This design was run with a modified .lib file in place of the original IHP SG13G2 PDK's. Gate delays, capacitances and power were changed (see the excerpt below), so these are not the results of the original IHP SG13G2. The PDK's .lef, .gds and wire RC files are unchanged.

--- src/rtl/counter_sequencer.sv ---
// counter_sequencer
//   Sequences a width-bit up-counter through one-shot or auto-reload runs
//   toward a host-programmed terminal value. Supports pause (hold), stop
//   (abort to IDLE) and restart, and keeps a tally of completed periods.
//
// Ports
//   clk      in   1      rising-edge clock
//   rst      in   1      synchronous active-high reset
//   start    in   1      begin/restart; limit and mode sampled on this edge
//   stop     in   1      abort sequence, return to IDLE
//   pause    in   1      level; counter holds while high (RUN/HOLD only)
//   mode     in   1      0 = one-shot, 1 = auto-reload
//   limit    in   width  terminal count value (0 rejects the start)
//   count    out  width  current counter value
//   busy     out  1      state is RUN or HOLD
//   paused   out  1      state is HOLD
//   done     out  1      one-cycle pulse at each terminal count
//   err      out  1      one-cycle pulse when a start is rejected
//   periods  out  8      done pulses since last accepted start (wraps)
module counter_sequencer #(
    parameter int unsigned width = 4
) (
    input  logic             clk,
    input  logic             rst,
    input  logic             start,
    input  logic             stop,
    input  logic             pause,
    input  logic             mode,
    input  logic [width-1:0] limit,
    output logic [width-1:0] count,
    output logic             busy,
    output logic             paused,
    output logic             done,
    output logic             err,
    output logic [7:0]       periods
);

    typedef enum logic [1:0] {
        IDLE = 2'd0,
        RUN  = 2'd1,
        HOLD = 2'd2
    } state_t;

    state_t           state_q, state_d;
    logic [width-1:0] count_d;
    logic [width-1:0] limit_q, limit_d;
    logic             mode_q, mode_d;
    logic [7:0]       periods_d;
    logic             done_d, err_d;
    logic             busy_d, paused_d;

    always_ff @(posedge clk) begin
        if (rst) begin
            state_q <= IDLE;
            count   <= '0;
            limit_q <= '0;
            mode_q  <= 1'b0;
            periods <= '0;
            done    <= 1'b0;
            err     <= 1'b0;
            busy    <= 1'b0;
            paused  <= 1'b0;
        end else begin
            state_q <= state_d;
            count   <= count_d;
            limit_q <= limit_d;
            mode_q  <= mode_d;
            periods <= periods_d;
            done    <= done_d;
            err     <= err_d;
            busy    <= busy_d;
            paused  <= paused_d;
        end
    end

    always_comb begin
        state_d   = state_q;
        count_d   = count;
        limit_d   = limit_q;
        mode_d    = mode_q;
        periods_d = periods;
        done_d    = 1'b0;
        err_d     = 1'b0;

        if (stop) begin
            state_d = IDLE;
            count_d = '0;
        end else if (start && (limit != '0)) begin
            limit_d   = limit;
            mode_d    = mode;
            count_d   = '0;
            periods_d = '0;
            state_d   = RUN;
        end else begin
            // A rejected start only flags err; the run keeps advancing.
            if (start) begin
                err_d = 1'b1;
            end
            if (state_q != IDLE) begin
                if (pause) begin
                    state_d = HOLD;
                end else if (count == limit_q) begin
                    count_d   = '0;
                    done_d    = 1'b1;
                    periods_d = periods + 8'd1;
                    state_d   = mode_q ? RUN : IDLE;
                end else begin
                    count_d = count + {{(width-1){1'b0}}, 1'b1};
                    state_d = RUN;
                end
            end
        end

        // Status flags are registered from the next state so they line up
        // with count on the same cycle.
        busy_d   = (state_d != IDLE);
        paused_d = (state_d == HOLD);
    end

endmodule

--- config.mk ---
export PLATFORM = ihp-sg13g2
export DESIGN_NAME = counter_sequencer
export DESIGN_NICKNAME = d
export VERILOG_FILES = /design/src/rtl/counter_sequencer.sv
export SDC_FILE = /design/constraint.sdc
export NUM_CORES = 1
export LEC_CHECK = 0
export ABC_AREA = 1
export BUFFER_PORTS_ARGS = -buffer_cell sg13g2_buf_2
export CORE_AREA = 20 20 84 87
export DETAILED_ROUTE_END_ITERATION = 10
export DIE_AREA = 0 0 104 107
export GPL_ROUTABILITY_DRIVEN = 0
export GPL_TIMING_DRIVEN = 0
export LIB_FILES = /design/modified/sg13g2_stdcell_typ_1p20V_25C.lib
export PLACE_DENSITY = 0.87
export SLEW_MARGIN = 30
export SYNTH_ARGS = -nofsm -noshare
export SYNTH_HDL_FRONTEND = slang
export SYNTH_SLANG_ARGS = --single-unit
--- constraint.sdc ---
create_clock -name clk -period 0.9 [get_ports clk]
set_input_delay 0.18 -clock clk [delete_from_list [all_inputs] [get_ports clk]]
set_output_delay 0.18 -clock clk [all_outputs]
set_load 0.01 [all_outputs]
--- ihp-sg13g2_excerpts/config.mk ---
# Some lines of ihp-sg13g2/config.mk
# A value set with ?= is a default, which the design's own settings replace.
export DONT_USE_CELLS += \
sg13g2_lgcp_1 \
sg13g2_sighold \
sg13g2_slgcp_1 \
sg13g2_dfrbp_2
export MIN_ROUTING_LAYER    ?= Metal2
export MAX_ROUTING_LAYER    ?= Metal5
--- ihp-sg13g2_excerpts/tech.lef ---
# Some lines of ihp-sg13g2/lef/sg13g2_tech.lef
LAYER Metal1
  TYPE ROUTING ;
  DIRECTION HORIZONTAL ;
  PITCH 0.42 ;
  WIDTH 0.16 ;
END Metal1
LAYER Metal2
  TYPE ROUTING ;
  DIRECTION VERTICAL ;
  PITCH 0.48 ;
  WIDTH 0.20 ;
END Metal2
LAYER Metal3
  TYPE ROUTING ;
  DIRECTION HORIZONTAL ;
  PITCH 0.42 ;
  WIDTH 0.20 ;
END Metal3
LAYER Metal4
  TYPE ROUTING ;
  DIRECTION VERTICAL ;
  PITCH 0.48 ;
  WIDTH 0.20 ;
END Metal4
LAYER Metal5
  TYPE ROUTING ;
  DIRECTION HORIZONTAL ;
  PITCH 0.42 ;
  WIDTH 0.20 ;
END Metal5
# Some lines of ihp-sg13g2/lef/sg13g2_stdcell.lef
SITE CoreSite
  CLASS CORE ;
  SIZE 0.48 BY 3.78 ;
END CoreSite
--- ihp-sg13g2_excerpts/setRC.tcl ---
# Some lines of ihp-sg13g2/setRC.tcl
# kohm/um and pF/um, for estimates until the routed wires are extracted.
set_layer_rc -layer Metal2 -resistance 2.53519E-03 -capacitance 1.69121E-04
set_layer_rc -layer Metal3 -resistance 1.54329E-03 -capacitance 1.82832E-04
set_layer_rc -layer Metal4 -resistance 6.31424E-04 -capacitance 1.66454E-04
set_layer_rc -layer Metal5 -resistance 6.84051E-04 -capacitance 8.57431E-05
set_wire_rc -signal -resistance 2.07259E-03 -capacitance 1.73072E-04
set_wire_rc -clock -resistance 2.48603E-03 -capacitance 1.44812E-04
--- ihp-sg13g2_excerpts/modified/cells.lib ---
/* modified .lib (not the original values) */
/* Excerpt of the modified library that the flow read. Cells: for some kinds of gate, the type with
   the most total area after synthesis of run 1. Some cells of the worst setup path after layout of
   run 1 are included. Delay tables are given for some arcs of that path, cut to the rows and
   columns near its slews and loads. Where several tables fit an arc's edges, the slowest sets its
   delay; tables that set no delay on this path are left out. Further tables are examples, with
   their first few index points only. Other cells, attributes and tables are omitted. */
/* /design/modified/sg13g2_stdcell_typ_1p20V_25C.lib (modified) */
library (sg13g2_stdcell_typ_1p20V_25C) {
  delay_model : table_lookup;
  capacitive_load_unit (1,pf);
  leakage_power_unit : "1pW";
  time_unit : "1ns";
  voltage_unit : "1V";
  nom_voltage : 1.2;
  power_lut_template (POWER_7x7ds1) {
    variable_1 : input_transition_time;
    variable_2 : total_output_net_capacitance;
  }
  lu_table_template (TIMING_DELAY_7x7ds1) {
    variable_1 : input_net_transition;
    variable_2 : total_output_net_capacitance;
  }
  power_lut_template (passive_POWER_7x1ds1) {
    variable_1 : input_transition_time;
  }
  cell (sg13g2_a21oi_1) {
    area : 9.072;
    cell_leakage_power : 83.5682;
    pin (Y) {
      direction : "output";
      function : "!((A1*A2)+B1)";
      timing () {
        related_pin : "A1";
        timing_sense : negative_unate;
        timing_type : combinational;
        cell_rise (TIMING_DELAY_7x7ds1) {
          index_1 ("0.0186, 0.0966");
          index_2 ("0.001, 0.0234");
          values ( \
            "0.0469102, 0.178703", \
            "0.0726478, 0.211162" \
          );
        }
      }
    }
    pin (A1) {
      direction : "input";
      capacitance : 0.00301392;
    }
    pin (A2) {
      direction : "input";
      capacitance : 0.00304949;
    }
    pin (B1) {
      direction : "input";
      capacitance : 0.00287829;
    }
  }
  cell (sg13g2_and2_1) {
    area : 9.072;
    cell_leakage_power : 67.4289;
    pin (X) {
      direction : "output";
      function : "(A*B)";
      timing () {
        related_pin : "A";
        timing_sense : positive_unate;
        timing_type : combinational;
        cell_rise (TIMING_DELAY_7x7ds1) {
          index_1 ("0.0186, 0.0966, 0.174");
          index_2 ("0.001, 0.0234, 0.039");
          values ( \
            "0.0404415, 0.0824, 0.109059", \
            "0.0600772, 0.102629, 0.129242", \
            "0.0729627, 0.116019, 0.142769" \
          );
        }
      }
    }
    pin (A) {
      direction : "input";
      capacitance : 0.00266969;
    }
    pin (B) {
      direction : "input";
      capacitance : 0.00266293;
    }
  }
  cell (sg13g2_buf_2) {
    area : 9.072;
    cell_leakage_power : 156.129;
    pin (X) {
      direction : "output";
      function : "A";
      timing () {
        related_pin : "A";
        timing_sense : positive_unate;
        timing_type : combinational;
        cell_rise (TIMING_DELAY_7x7ds1) {
          index_1 ("0.0186, 0.0966, 0.174");
          index_2 ("0.001, 0.0468, 0.078");
          values ( \
            "0.0487794, 0.109796, 0.147871", \
            "0.0813523, 0.143309, 0.181343", \
            "0.102428, 0.165673, 0.203765" \
          );
        }
      }
    }
    pin (A) {
      direction : "input";
      capacitance : 0.00364077;
    }
  }
  cell (sg13g2_dfrbpq_1) {
    area : 48.9888;
    cell_leakage_power : 342.046;
    pin (Q) {
      direction : "output";
      function : "IQ";
      timing () {
        related_pin : "CLK";
        timing_sense : non_unate;
        timing_type : rising_edge;
        cell_fall (TIMING_DELAY_7x7ds1) {
          index_1 ("0.0186, 0.0966, 0.174");
          index_2 ("0.001, 0.0234, 0.039");
          values ( \
            "0.145028, 0.196571, 0.229107", \
            "0.18038, 0.232042, 0.264707", \
            "0.204146, 0.255781, 0.28841" \
          );
        }
      }
    }
    pin (CLK) {
      direction : "input";
      capacitance : 0.00362828;
      internal_power () {
        rise_power (passive_POWER_7x1ds1) {
          index_1 ("0.0186, 0.0966, 0.174");
          values ( \
            "0.00927931, 0.00895482, 0.008977" \
          );
        }
      }
    }
    pin (D) {
      direction : "input";
      capacitance : 0.0018597;
    }
    pin (RESET_B) {
      direction : "input";
      capacitance : 0.00666352;
    }
    ff (IQ,IQN) {
      clear : "RESET_B'";
      clocked_on : "CLK";
      next_state : "D";
    }
  }
  cell (sg13g2_inv_1) {
    area : 5.4432;
    cell_leakage_power : 42.8422;
    pin (Y) {
      direction : "output";
      function : "!(A)";
      timing () {
        related_pin : "A";
        timing_sense : negative_unate;
        timing_type : combinational;
        cell_rise (TIMING_DELAY_7x7ds1) {
          index_1 ("0.0186, 0.0966");
          index_2 ("0.001, 0.0234");
          values ( \
            "0.0170687, 0.0704644", \
            "0.0330617, 0.105725" \
          );
        }
      }
    }
    pin (A) {
      direction : "input";
      capacitance : 0.00329757;
    }
  }
  cell (sg13g2_nand2_1) {
    area : 7.2576;
    cell_leakage_power : 50.3723;
    pin (Y) {
      direction : "output";
      function : "!(A*B)";
    }
    pin (A) {
      direction : "input";
      capacitance : 0.00357855;
    }
    pin (B) {
      direction : "input";
      capacitance : 0.00369287;
    }
  }
  cell (sg13g2_nand2_2) {
    area : 10.8864;
    pin (Y) {
      direction : "output";
      function : "!(A*B)";
      timing () {
        related_pin : "B";
        timing_sense : negative_unate;
        timing_type : combinational;
        cell_fall (TIMING_DELAY_7x7ds1) {
          index_1 ("0.0186, 0.0966, 0.174");
          index_2 ("0.001, 0.0468, 0.078");
          values ( \
            "0.0244841, 0.097225, 0.145764", \
            "0.0418695, 0.124212, 0.173274", \
            "0.0516302, 0.147243, 0.198528" \
          );
        }
      }
    }
    pin (A) {
      direction : "input";
      capacitance : 0.00693361;
    }
    pin (B) {
      direction : "input";
      capacitance : 0.00708428;
    }
  }
  cell (sg13g2_nor2_1) {
    area : 7.2576;
    cell_leakage_power : 40.6325;
    pin (Y) {
      direction : "output";
      function : "!(A+B)";
      internal_power () {
        related_pin : "B";
        rise_power (POWER_7x7ds1) {
          index_1 ("0.0186, 0.0966");
          index_2 ("0.001, 0.0234, 0.039");
          values ( \
            "0.00231879, 0.0027525, 0.0027551", \
            "0.0022322, 0.00248956, 0.00252643" \
          );
        }
      }
    }
    pin (A) {
      direction : "input";
      capacitance : 0.00380085;
    }
    pin (B) {
      direction : "input";
      capacitance : 0.00364882;
    }
  }
  cell (sg13g2_nor2b_1) {
    area : 9.072;
    pin (Y) {
      direction : "output";
      function : "!(A+!B_N)";
      timing () {
        related_pin : "A";
        timing_sense : negative_unate;
        timing_type : combinational;
        cell_fall (TIMING_DELAY_7x7ds1) {
          index_1 ("0.0186, 0.0966");
          index_2 ("0.001, 0.0234");
          values ( \
            "0.0148681, 0.0501245", \
            "0.0292939, 0.0814558" \
          );
        }
      }
    }
    pin (A) {
      direction : "input";
      capacitance : 0.00365435;
    }
    pin (B_N) {
      direction : "input";
      capacitance : 0.00283241;
    }
  }
  cell (sg13g2_nor2b_2) {
    area : 12.7008;
    pin (Y) {
      direction : "output";
      function : "!(A+!B_N)";
      timing () {
        related_pin : "A";
        timing_sense : negative_unate;
        timing_type : combinational;
        cell_rise (TIMING_DELAY_7x7ds1) {
          index_1 ("0.0186, 0.0966, 0.174");
          index_2 ("0.001, 0.0468, 0.078");
          values ( \
            "0.0208909, 0.113504, 0.174823", \
            "0.0348876, 0.137525, 0.198939", \
            "0.0419582, 0.160359, 0.222648" \
          );
        }
      }
    }
    pin (A) {
      direction : "input";
      capacitance : 0.00708956;
    }
    pin (B_N) {
      direction : "input";
      capacitance : 0.00335059;
    }
  }
  cell (sg13g2_o21ai_1) {
    area : 9.072;
    cell_leakage_power : 106.378;
    pin (Y) {
      direction : "output";
      function : "!((A1+A2)*B1)";
      timing () {
        related_pin : "A1";
        timing_sense : negative_unate;
        timing_type : combinational;
        cell_rise (TIMING_DELAY_7x7ds1) {
          index_1 ("0.0186, 0.0966");
          index_2 ("0.0234, 0.039");
          values ( \
            "0.122995, 0.182041", \
            "0.140818, 0.20002" \
          );
        }
      }
      internal_power () {
        related_pin : "B1";
        rise_power (POWER_7x7ds1) {
          index_1 ("0.0186, 0.0966, 0.174");
          index_2 ("0.001, 0.0234");
          values ( \
            "0.00138091, 0.00179967", \
            "0.00125586, 0.00160722", \
            "0.00137676, 0.00148926" \
          );
        }
      }
    }
    pin (A1) {
      direction : "input";
      capacitance : 0.00482132;
    }
    pin (A2) {
      direction : "input";
      capacitance : 0.00477706;
    }
    pin (B1) {
      direction : "input";
      capacitance : 0.00458977;
    }
  }
  cell (sg13g2_or2_1) {
    area : 9.072;
    cell_leakage_power : 83.8734;
    pin (X) {
      direction : "output";
      function : "(A+B)";
      timing () {
        related_pin : "A";
        timing_sense : positive_unate;
        timing_type : combinational;
        cell_rise (TIMING_DELAY_7x7ds1) {
          index_1 ("0.0186, 0.0966");
          index_2 ("0.001, 0.0234, 0.039");
          values ( \
            "0.0315654, 0.068511, 0.0928334", \
            "0.052377, 0.0896157, 0.113968" \
          );
        }
      }
    }
    pin (A) {
      direction : "input";
      capacitance : 0.00306125;
    }
    pin (B) {
      direction : "input";
      capacitance : 0.00284843;
    }
  }
  cell (sg13g2_tiehi) {
    area : 7.2576;
    cell_leakage_power : 52.2595;
    pin (L_HI) {
      direction : "output";
      function : "1";
    }
  }
  cell (sg13g2_xnor2_1) {
    area : 14.5152;
    cell_leakage_power : 99.3312;
    pin (Y) {
      direction : "output";
      function : "!(A^B)";
    }
    pin (A) {
      direction : "input";
      capacitance : 0.00612775;
    }
    pin (B) {
      direction : "input";
      capacitance : 0.00554626;
    }
  }
  cell (sg13g2_xor2_1) {
    area : 14.5152;
    pin (X) {
      direction : "output";
      function : "(A^B)";
      timing () {
        related_pin : "B";
        timing_sense : positive_unate;
        timing_type : combinational;
        when : "!A";
        cell_fall (TIMING_DELAY_7x7ds1) {
          index_1 ("0.0186, 0.0966");
          index_2 ("0.001, 0.0234");
          values ( \
            "0.0631523, 0.110663", \
            "0.0874988, 0.136137" \
          );
        }
      }
    }
    pin (A) {
      direction : "input";
      capacitance : 0.00626234;
    }
    pin (B) {
      direction : "input";
      capacitance : 0.00559781;
    }
  }
}
(results with the modified .lib)
# ---- Cells and area after synthesis of run 1, for the excerpt's cell types
# cell n area_um2
set synth_cells_by_type {}
lappend synth_cells_by_type {dfrbpq_1 22 1077.8}
lappend synth_cells_by_type {nor2_1 33 239.5}
lappend synth_cells_by_type {o21ai_1 13 117.9}
lappend synth_cells_by_type {nand2_1 12 87.1}
lappend synth_cells_by_type {inv_1 14 76.2}
lappend synth_cells_by_type {nor2b_1 7 63.5}
lappend synth_cells_by_type {xnor2_1 4 58.1}
lappend synth_cells_by_type {a21oi_1 6 54.4}
lappend synth_cells_by_type {nand2_2 4 43.5}
lappend synth_cells_by_type {and2_1 4 36.3}
lappend synth_cells_by_type {xor2_1 2 29.0}
lappend synth_cells_by_type {nor2b_2 2 25.4}
lappend synth_cells_by_type {buf_2 1 9.1}
lappend synth_cells_by_type {or2_1 1 9.1}
lappend synth_cells_by_type {tiehi 1 7.3}
lappend synth_cells_by_type {{types not in the excerpt (6)} 21 208.7}
lappend synth_cells_by_type {{all cells} 147 2142.8}

# ---- Worst setup path after layout of run 1, arc by arc
# Extracted parasitics: loads include the wires, and delays are computed at the effective capacitance, not at the whole load.
dict set report layout_launch {
  path_kind {register to register}
  launch_clk_at_ns 0.1881
}
# cell pins edge_in_out input_wire_delay_ns input_slew_ns fanout load_pF arc_delay_ns
set layout_arcs {}
lappend layout_arcs {dfrbpq_1 {CLK -> Q} {rise -> fall} 0.0000 0.0693 5 0.0252 0.2232}
lappend layout_arcs {xor2_1 {B -> X} {fall -> fall} 0.0002 0.0779 1 0.0049 0.0900}
lappend layout_arcs {nor2_1 {B -> Y} {fall -> rise} 0.0000 0.0481 2 0.0124 0.0775}
lappend layout_arcs {nand2_2 {B -> Y} {rise -> fall} 0.0001 0.0813 5 0.0287 0.0870}
lappend layout_arcs {o21ai_1 {A1 -> Y} {fall -> rise} 0.0004 0.0752 4 0.0259 0.1452}
lappend layout_arcs {nand2_2 {B -> Y} {rise -> fall} 0.0002 0.1537 2 0.0133 0.0737}
lappend layout_arcs {nor2b_2 {A -> Y} {fall -> rise} 0.0002 0.0462 1 0.0047 0.0336}
lappend layout_arcs {nor2b_1 {A -> Y} {rise -> fall} 0.0000 0.0284 1 0.0028 0.0197}
dict set report layout_path_end {
  arrival_ns 0.9391
  required_time_ns 0.9953
  setup_slack_ns 0.0562
}

(results with the modified .lib)
==> results.py, run 1 <==
metrics = {
    "run_status": {
        "outcome": "finished clean",
    },
    "global_route": {
        "grt.total_usage": 0.0496,
        "grt_pass1_vias": 1026,
        "grt_pass1_wl_mm": 5.90,
        "grt_max_degree": 9,
        "antenna_found_initial": 0,
        "grt_overflow": 0,
    },
    "clock_tree": {
        "cts_tree": "done",
        "clk_latency_ps": 190,
        "cts_root_buffer": "buf_2",
        "htreeDepth": 2,
        "cts.reportedPaths.clkPinSlew_ps": 70,
        "clockBufferDepth": 2,
        "numCtsBuffers": 5,
        "clock_sinks": 22,
        "cts_hold_buf": 0,
    },
    "placement": {
        "pre_cts_ws_ps": -95.8,
        "dpl.hpwl_mm": 3.02,
        "io_buffers": 25,
    },
    "worst_setup_path": {
        "crit_type": "flip-flop to flip-flop",
        "end_kind": "flip-flop",
        "r2r_end": "periods[7]",
        "r2r_setup_slack_ps": 60,
        "cp.arrival_ps": 940,
        "r2r_start": "count[2]",
        "required_ps": 1000,
        "crit_path_start_kind": "flip-flop",
        "cp_max_fo": 5,
        "reg2regPathDepth": 7,
    },
    "timing": {
        "worst-slew-pin-transition_ps": 203,
        "setup_ws_ps": 56.2,
        "fin_crit_sh": 0.938,
        "slew_headroom": 0.919,
        "finalSetupViolations": 0,
        "finalCriticalPeriod_ps": 844,
        "holdWs_ps": 106,
        "drv_fanout": 0,
        "timing.fmax_mhz": 1190,
        "finalMaxSlewViolations": 0,
        "hold_viol_final": 0,
        "clock_skew_ps": 10.7,
    },
    "synth": {
        "syn-cell-area_sq_mm": 0.00214,
        "syn_inst": 147,
        "synth.distinct_cells": 21,
        "synth.top_cell.area_share": 0.503,
        "ys_ff_latch": 22,
        "synth_area_per_cell_sq_um": 14.6,
        "ys_seq_area_frac": 0.503,
        "synth_area_leaders": "dfrbpq_1 (50%), nor2_1 (11%), o21ai_1 (5.5%), nand2_1 (4.1%), inv_1 (3.6%)",
        "yosysTopAreaCell": "dfrbpq_1",
        "ys_warn_count": 1,
    },
    "floorplan": {
        "fp.dieH_um": 107,
        "rows": 17,
        "coreArea_sq_mm": 0.00410,
        "fp.dieW_um": 104,
        "pin_count": 26,
        "initial_core_util": 0.522,
        "die-area_sq_mm": 0.0111,
        "tap_cells": 0,
    },
    "route": {
        "dr.pass1.iters": 4,
        "routed_wl_mm": 3.72,
        "vias": 1004,
        "drcViolationCount": 0,
        "ant_nets": 0,
        "wire_per_inst_um": 18.3,
        "via_per_inst": 4.95,
        "first_iter_violations": 29,
    },
    "finish": {
        "drive_above_1_share": 0.261,
        "area_growth_pct": 22.5,
        "n_antenna_cell": 0,
        "fill_cells": 228,
        "nNetsFinal": 213,
        "fin_util": 0.640,
    },
    "min_path": {
        "hold_path.class": "input pin to flip-flop",
        "holdPathEnd": "periods[2]",
        "min-delay-start": "rst",
        "hold_path_depth": 2,
    },
    "power": {
        "power.density_mw_per_mm2": 631,
        "irDropWorstVdd_mv": 6.06,
        "p_leak_nw": 83.9,
    },
    "run": {
        "drv_cap": 0,
    },
}
## worst max-delay path, stage by stage, from the launching register on
cell and delay (ps):
dfrbpq_1 220, xor2_1 90, nor2_1 80, nand2_2 90, o21ai_1 150, nand2_2 70, nor2b_2 30, nor2b_1 20
## cell type report
class / instances / area [sq um] / share of cell area
clock buffers: 7 / 63.5 / 0.0242
inverters: 15 / 87.1 / 0.0332
tie cells: 22 / 160 / 0.0608
multi-input cells: 108 / 971 / 0.370
plain buffers: 1 / 9.07 / 0.00346
repair buffers: 28 / 249 / 0.0947
flip-flops and latches: 22 / 1090 / 0.414
## per-layer routing
| metal | routed length [um] | part of all wire | up-vias | global-route usage |
|---|---|---|---|---|
| Metal1 | - | - | 566 | - |
| Metal2 | 2140 | 0.58 | 421 | 0.135 |
| Metal5 | 0 | 0 | - | 0 |
| Metal3 | 1520 | 0.41 | 17 | 0.0728 |
| Metal4 | 57 | 0.015 | 0 | 0 |
## how the worst max path moves through the flow
stage / from / slack (ps) / cells after the start / endpoint
3_5_place_dp: limit[3] / -100 / 11 / periods[6]
6_report: count[2] / 60 / 7 / periods[7]
3_3_place_gp: limit[3] / -5 / 10 / periods[7]
5_1_grt: count[2] / -4 / 7 / periods[6]
2_1_floorplan: count[3] / 110 / 8 / periods[7]
4_1_cts: count[1] / 20 / 8 / periods[7]
## cell families (layout without fill, tap and decap cells)
group | Yosys count | in the layout | share of synthesized area
compound gates | 19 | 19 | 0.0804
buf+inv | 16 | 51 | 0.0449
xor+xnor | 6 | 6 | 0.0406
other cells | 1 | 22 | 0.00339
flops | 22 | 22 | 0.503
simple gates | 83 | 83 | 0.328
## synthesized netlist by cell type
cell	n
nor3_2	1
buf_2	1
a21oi_1	6
nand2_2	4
o21ai_1	13
or2_1	1
nor2_1	33
nor2_2	5
xor2_1	2
nor3_1	6
and2_1	4
inv_4	1
nor2b_2	2
tiehi	1
nand2b_1	4
nand2_1	12
xnor2_1	4
dfrbpq_1	22
nand3_1	4
inv_1	14
nor2b_1	7
## layout by cell type, fill, tap and decap left out, drive strengths merged
cell and n:
nor2 38, buf 36, nand3 4, xnor2 4, o21ai 13, and2 4, inv 15, nand2 16
a21oi 6, nor2b 9, tiehi 22, nand2b 4, nor3 7, dfrbpq 22, or2 1, xor2 2
## sequential cells by signal, summed over array words and instances (netlist names)
register  flops
periods       8
count         4
limit_q       4
busy          1
done          1
err           1
mode_q        1
paused        1
state_q       1
## timing repair
action,CTS,global route
setup endpoints to repair,0,7
setup buffers,0,1
resized for setup,0,7
## metrics by stage
| stage | TNS [ps] | total power (W) | area (sq um) | cells |
|---|---|---|---|---|
| 2_1_floorplan | 0 | 0.00125 | 2300 | 168 |
| 3_3_place_gp | -7.63 | 0.00128 | 2520 | 193 |
| 3_5_place_dp | -617 | 0.00129 | 2540 | 195 |
| 4_1_cts | 0 | 0.00166 | 2600 | 202 |
| 5_1_grt | -4.15 | 0.00171 | 2630 | 203 |
| 6_report | 0 | 0.00166 | 2630 | 203 |
## where the power goes
part	switching (W)	total [W]	internal (W)
Clock	0.000250	0.000380	0.000130
Sequential	0.0000103	0.00113	0.00112
Combinational	0.0000960	0.000142	0.0000464
Total	0.000356	0.00166	0.00130
Note: power is estimated with default switching activity, not from simulation.
==> run 2: changes to the inputs <==
--- a/config.mk
+++ b/config.mk
@@ -5,15 +5,14 @@
 export SDC_FILE = /design/constraint.sdc
 export NUM_CORES = 1
 export LEC_CHECK = 0
-export ABC_AREA = 1
 export BUFFER_PORTS_ARGS = -buffer_cell sg13g2_buf_2
-export CORE_AREA = 20 20 84 87
+export CORE_AREA = 20 20 83 86
 export DETAILED_ROUTE_END_ITERATION = 10
-export DIE_AREA = 0 0 104 107
+export DIE_AREA = 0 0 103 106
 export GPL_ROUTABILITY_DRIVEN = 0
 export GPL_TIMING_DRIVEN = 0
 export LIB_FILES = /design/modified/sg13g2_stdcell_typ_1p20V_25C.lib
-export PLACE_DENSITY = 0.87
+export PLACE_DENSITY = 0.86
 export SLEW_MARGIN = 30
 export SYNTH_ARGS = -nofsm -noshare
 export SYNTH_HDL_FRONTEND = slang
(results with the modified .lib)
==> results.py, run 2 <==
metrics = {
    "run_status": {
        "outcome": "finished clean",
    },
    "synth": {
        "synth.top_cell.area_share": 0.532,
        "synthXorXnorAreaFrac": 0.0286,
        "muxShareOfSynthArea": 0.0358,
        "ys_seq_area_frac": 0.532,
        "synthSimpleGateAreaFrac": 0.255,
        "synth_area_per_cell_sq_um": 17.6,
        "synth_comb_area_leader": "simple AND/OR/NAND/NOR gates",
        "synth_most_common_cell": "dfrbpq_1",
        "yosysTopAreaCell": "dfrbpq_1",
        "ys_ff_latch": 22,
        "syn-cell-area_sq_mm": 0.00203,
        "synth_compound_area_frac": 0.115,
        "synth_area_leaders": "dfrbpq_1 (53%), nand3_1 (4.5%), o21ai_1 (4.5%), mux2_1 (3.6%), a21oi_1 (3.1%)",
        "netlist_top_cells_count": "dfrbpq_1 (22), nand3_1 (10), o21ai_1 (10)",
        "synth.distinct_cells": 27,
        "syn_inst": 115,
        "ys_warn_count": 1,
        "synth_flop_cell": "dfrbpq_1",
    },
    "finish": {
        "largestRegisters": "periods (8), count (4), limit_q (4)",
        "area_growth_pct": 27.0,
        "layout_common_cells": "buf_2 (32), tiehi (22), dfrbpq_1 (14)",
        "largest_register_ffs": 8,
        "fin_util": 0.682,
        "n_antenna_cell": 0,
        "fill_cells": 199,
        "regArea_sq_mm": 0.00109,
        "multi_input_area_sq_um": 891,
        "design_area_sq_mm": 0.00257,
        "nNetsFinal": 189,
        "drive_above_1_share": 0.279,
        "largest_register": "periods",
        "final_common_cell": "buf_2",
    },
    "power": {
        "netSwitchingPower_w": 0.000337,
        "p_leak_nw": 71.0,
        "sequentialPowerShare": 0.687,
        "irDropWorstVdd_mv": 5.35,
        "switching_share": 0.203,
        "p_int_w": 0.00132,
        "power_frac_clock": 0.219,
        "combPwrFrac": 0.094,
        "p_total_w": 0.00166,
        "power.density_mw_per_mm2": 643,
    },
    "clock_tree": {
        "htreeDepth": 2,
        "clock_sinks": 22,
        "cts_tree": "done",
        "cts.reportedPaths.clkPinSlew_ps": 70,
        "clk_latency_ps": 180,
        "cts_hold_buf": 0,
        "cts_root_buffer": "buf_2",
        "numCtsBuffers": 5,
        "clockBufferDepth": 2,
    },
    "timing": {
        "rsz0062_at_grt": "true",
        "clock_skew_ps": 7.45,
        "drv_fanout": 0,
        "finalCriticalPeriod_ps": 866,
        "slew_headroom": 0.920,
        "timing.fmax_mhz": 1150,
        "finalMaxSlewViolations": 0,
        "fin_crit_sh": 0.962,
        "worst-slew-pin-transition_ps": 200,
        "setup_tns_ps": 0,
        "hold_viol_final": 0,
        "finalSetupViolations": 0,
    },
    "worst_setup_path": {
        "crit_type": "flip-flop to flip-flop",
        "required_ps": 970,
        "r2r_end": "periods[6]",
        "reg2regPathDepth": 6,
        "cp.arrival_ps": 930,
        "end_kind": "flip-flop",
        "r2r_setup_slack_ps": 30,
        "r2r_start": "count[1]",
        "cp_max_fo": 8,
        "crit_path_start_kind": "flip-flop",
    },
    "placement": {
        "post_dp_cell_area_sq_mm": 0.00243,
        "io_buffers": 25,
        "dpl.hpwl_mm": 2.95,
    },
    "route": {
        "vias": 979,
        "ant_nets": 0,
        "first_iter_violations": 75,
        "dr.pass1.iters": 4,
        "via_per_inst": 5.47,
        "wire_per_inst_um": 20.7,
        "drcViolationCount": 0,
        "routed_wl_mm": 3.71,
    },
    "global_route": {
        "grt_overflow": 0,
        "antenna_found_initial": 0,
        "grt_pass1_wl_mm": 5.86,
        "grt.total_usage": 0.0500,
        "grt_max_degree": 9,
        "grt_pass1_vias": 964,
    },
    "floorplan": {
        "tap_cells": 0,
        "fp.dieH_um": 106,
        "fp.dieW_um": 103,
        "die-area_sq_mm": 0.0109,
        "coreArea_sq_mm": 0.00377,
        "rows": 16,
        "initial_core_util": 0.537,
        "pin_count": 26,
    },
    "min_path": {
        "holdPathEnd": "mode_q",
        "min-delay-start": "rst",
        "hold_path_depth": 2,
        "hold_path.class": "input pin to flip-flop",
    },
    "run": {
        "drv_cap": 0,
    },
}
-- run 2: changes by cell type after synthesis, moves of 5 or more --
| cell | before | now |
|---|---|---|
| inv_1 | 14 | 7 |
| nand2_1 | 12 | 7 |
| nand3_1 | 4 | 10 |
| nor2_1 | 33 | 6 |
| nor2_2 | 5 | 0 |
| nor2b_1 | 7 | 1 |
| nor3_1 | 6 | 0 |
-- run 2: what timing repair did --
item | CTS | global route
setup endpoints to repair | 14 | 9
pin swaps | 4 | 2
resized for setup | 10 | 7
endpoints found under the hold margin | 0 | 0
setup buffers | 4 | 6
-- run 2: logic make-up after synthesis --
| kind of cell | Yosys count |
|---|---|
| other | 1 |
| AND/OR/NAND/NOR | 53 |
| AO/OA/AOI/OAI | 23 |
| flip-flops | 22 |
| XOR/XNOR | 4 |
| multiplexers | 4 |
| buffers and inverters | 8 |
-- run 2: how the worst max path moves through the flow --
stage	depth (start not counted)	slack [ps]	from	to
after CTS	7	-10	count[0]	periods[6]
final	6	30	count[1]	periods[6]
after floorplan	6	20	count[1]	periods[6]
after global routing	6	-9	count[2]	periods[6]
after global placement	6	-70	limit[3]	periods[2]
after detailed placement	8	-290	count[0]	periods[6]
-- run 2: per-layer routing --
metal   up-vias  share of wire  GRT usage  routed length, um
Metal1      529              -          -                  -
Metal2      422           0.55      0.137               2050
Metal3       28           0.42     0.0724               1540
Metal4        0          0.029          0                109
Metal5        -              0          0                  0
-- run 2: area by class of cell --
cell class	count	area share
sequential	22	0.424
multi-input combinational	84	0.346
tie	22	0.0620
clock buffer	7	0.0247
inverter	7	0.0148
timing repair buffer	37	0.128
-- run 2: power by group through the flow --
stage | clock, W | sequential [W] | combinational [W]
finish | 0.000363 | 0.00114 | 0.000155
global route | 0.000409 | 0.00114 | 0.000171
CTS | 0.000374 | 0.00113 | 0.000152
detailed placement | 0 | 0.00116 | 0.000149
global placement | 0 | 0.00115 | 0.000139
floorplan | 0 | 0.00116 | 0.000101
-- run 2: worst max-delay path: stages, from the launching register on --
cell      delay [ps]
dfrbpq_2         210
xnor2_1           90
and4_2           140
buf_8             70
and4_2           110
nand2_2           50
a22oi_1           80
-- run 2: metrics by stage --
step	setup WS [ps]	instances	hold slack, ps
3_3_place_gp	-65.9	161	258
3_5_place_dp	-292	164	265
5_1_grt	-9.14	179	120
6_report	33.8	179	144
2_1_floorplan	25.0	136	232
4_1_cts	-10.8	174	131
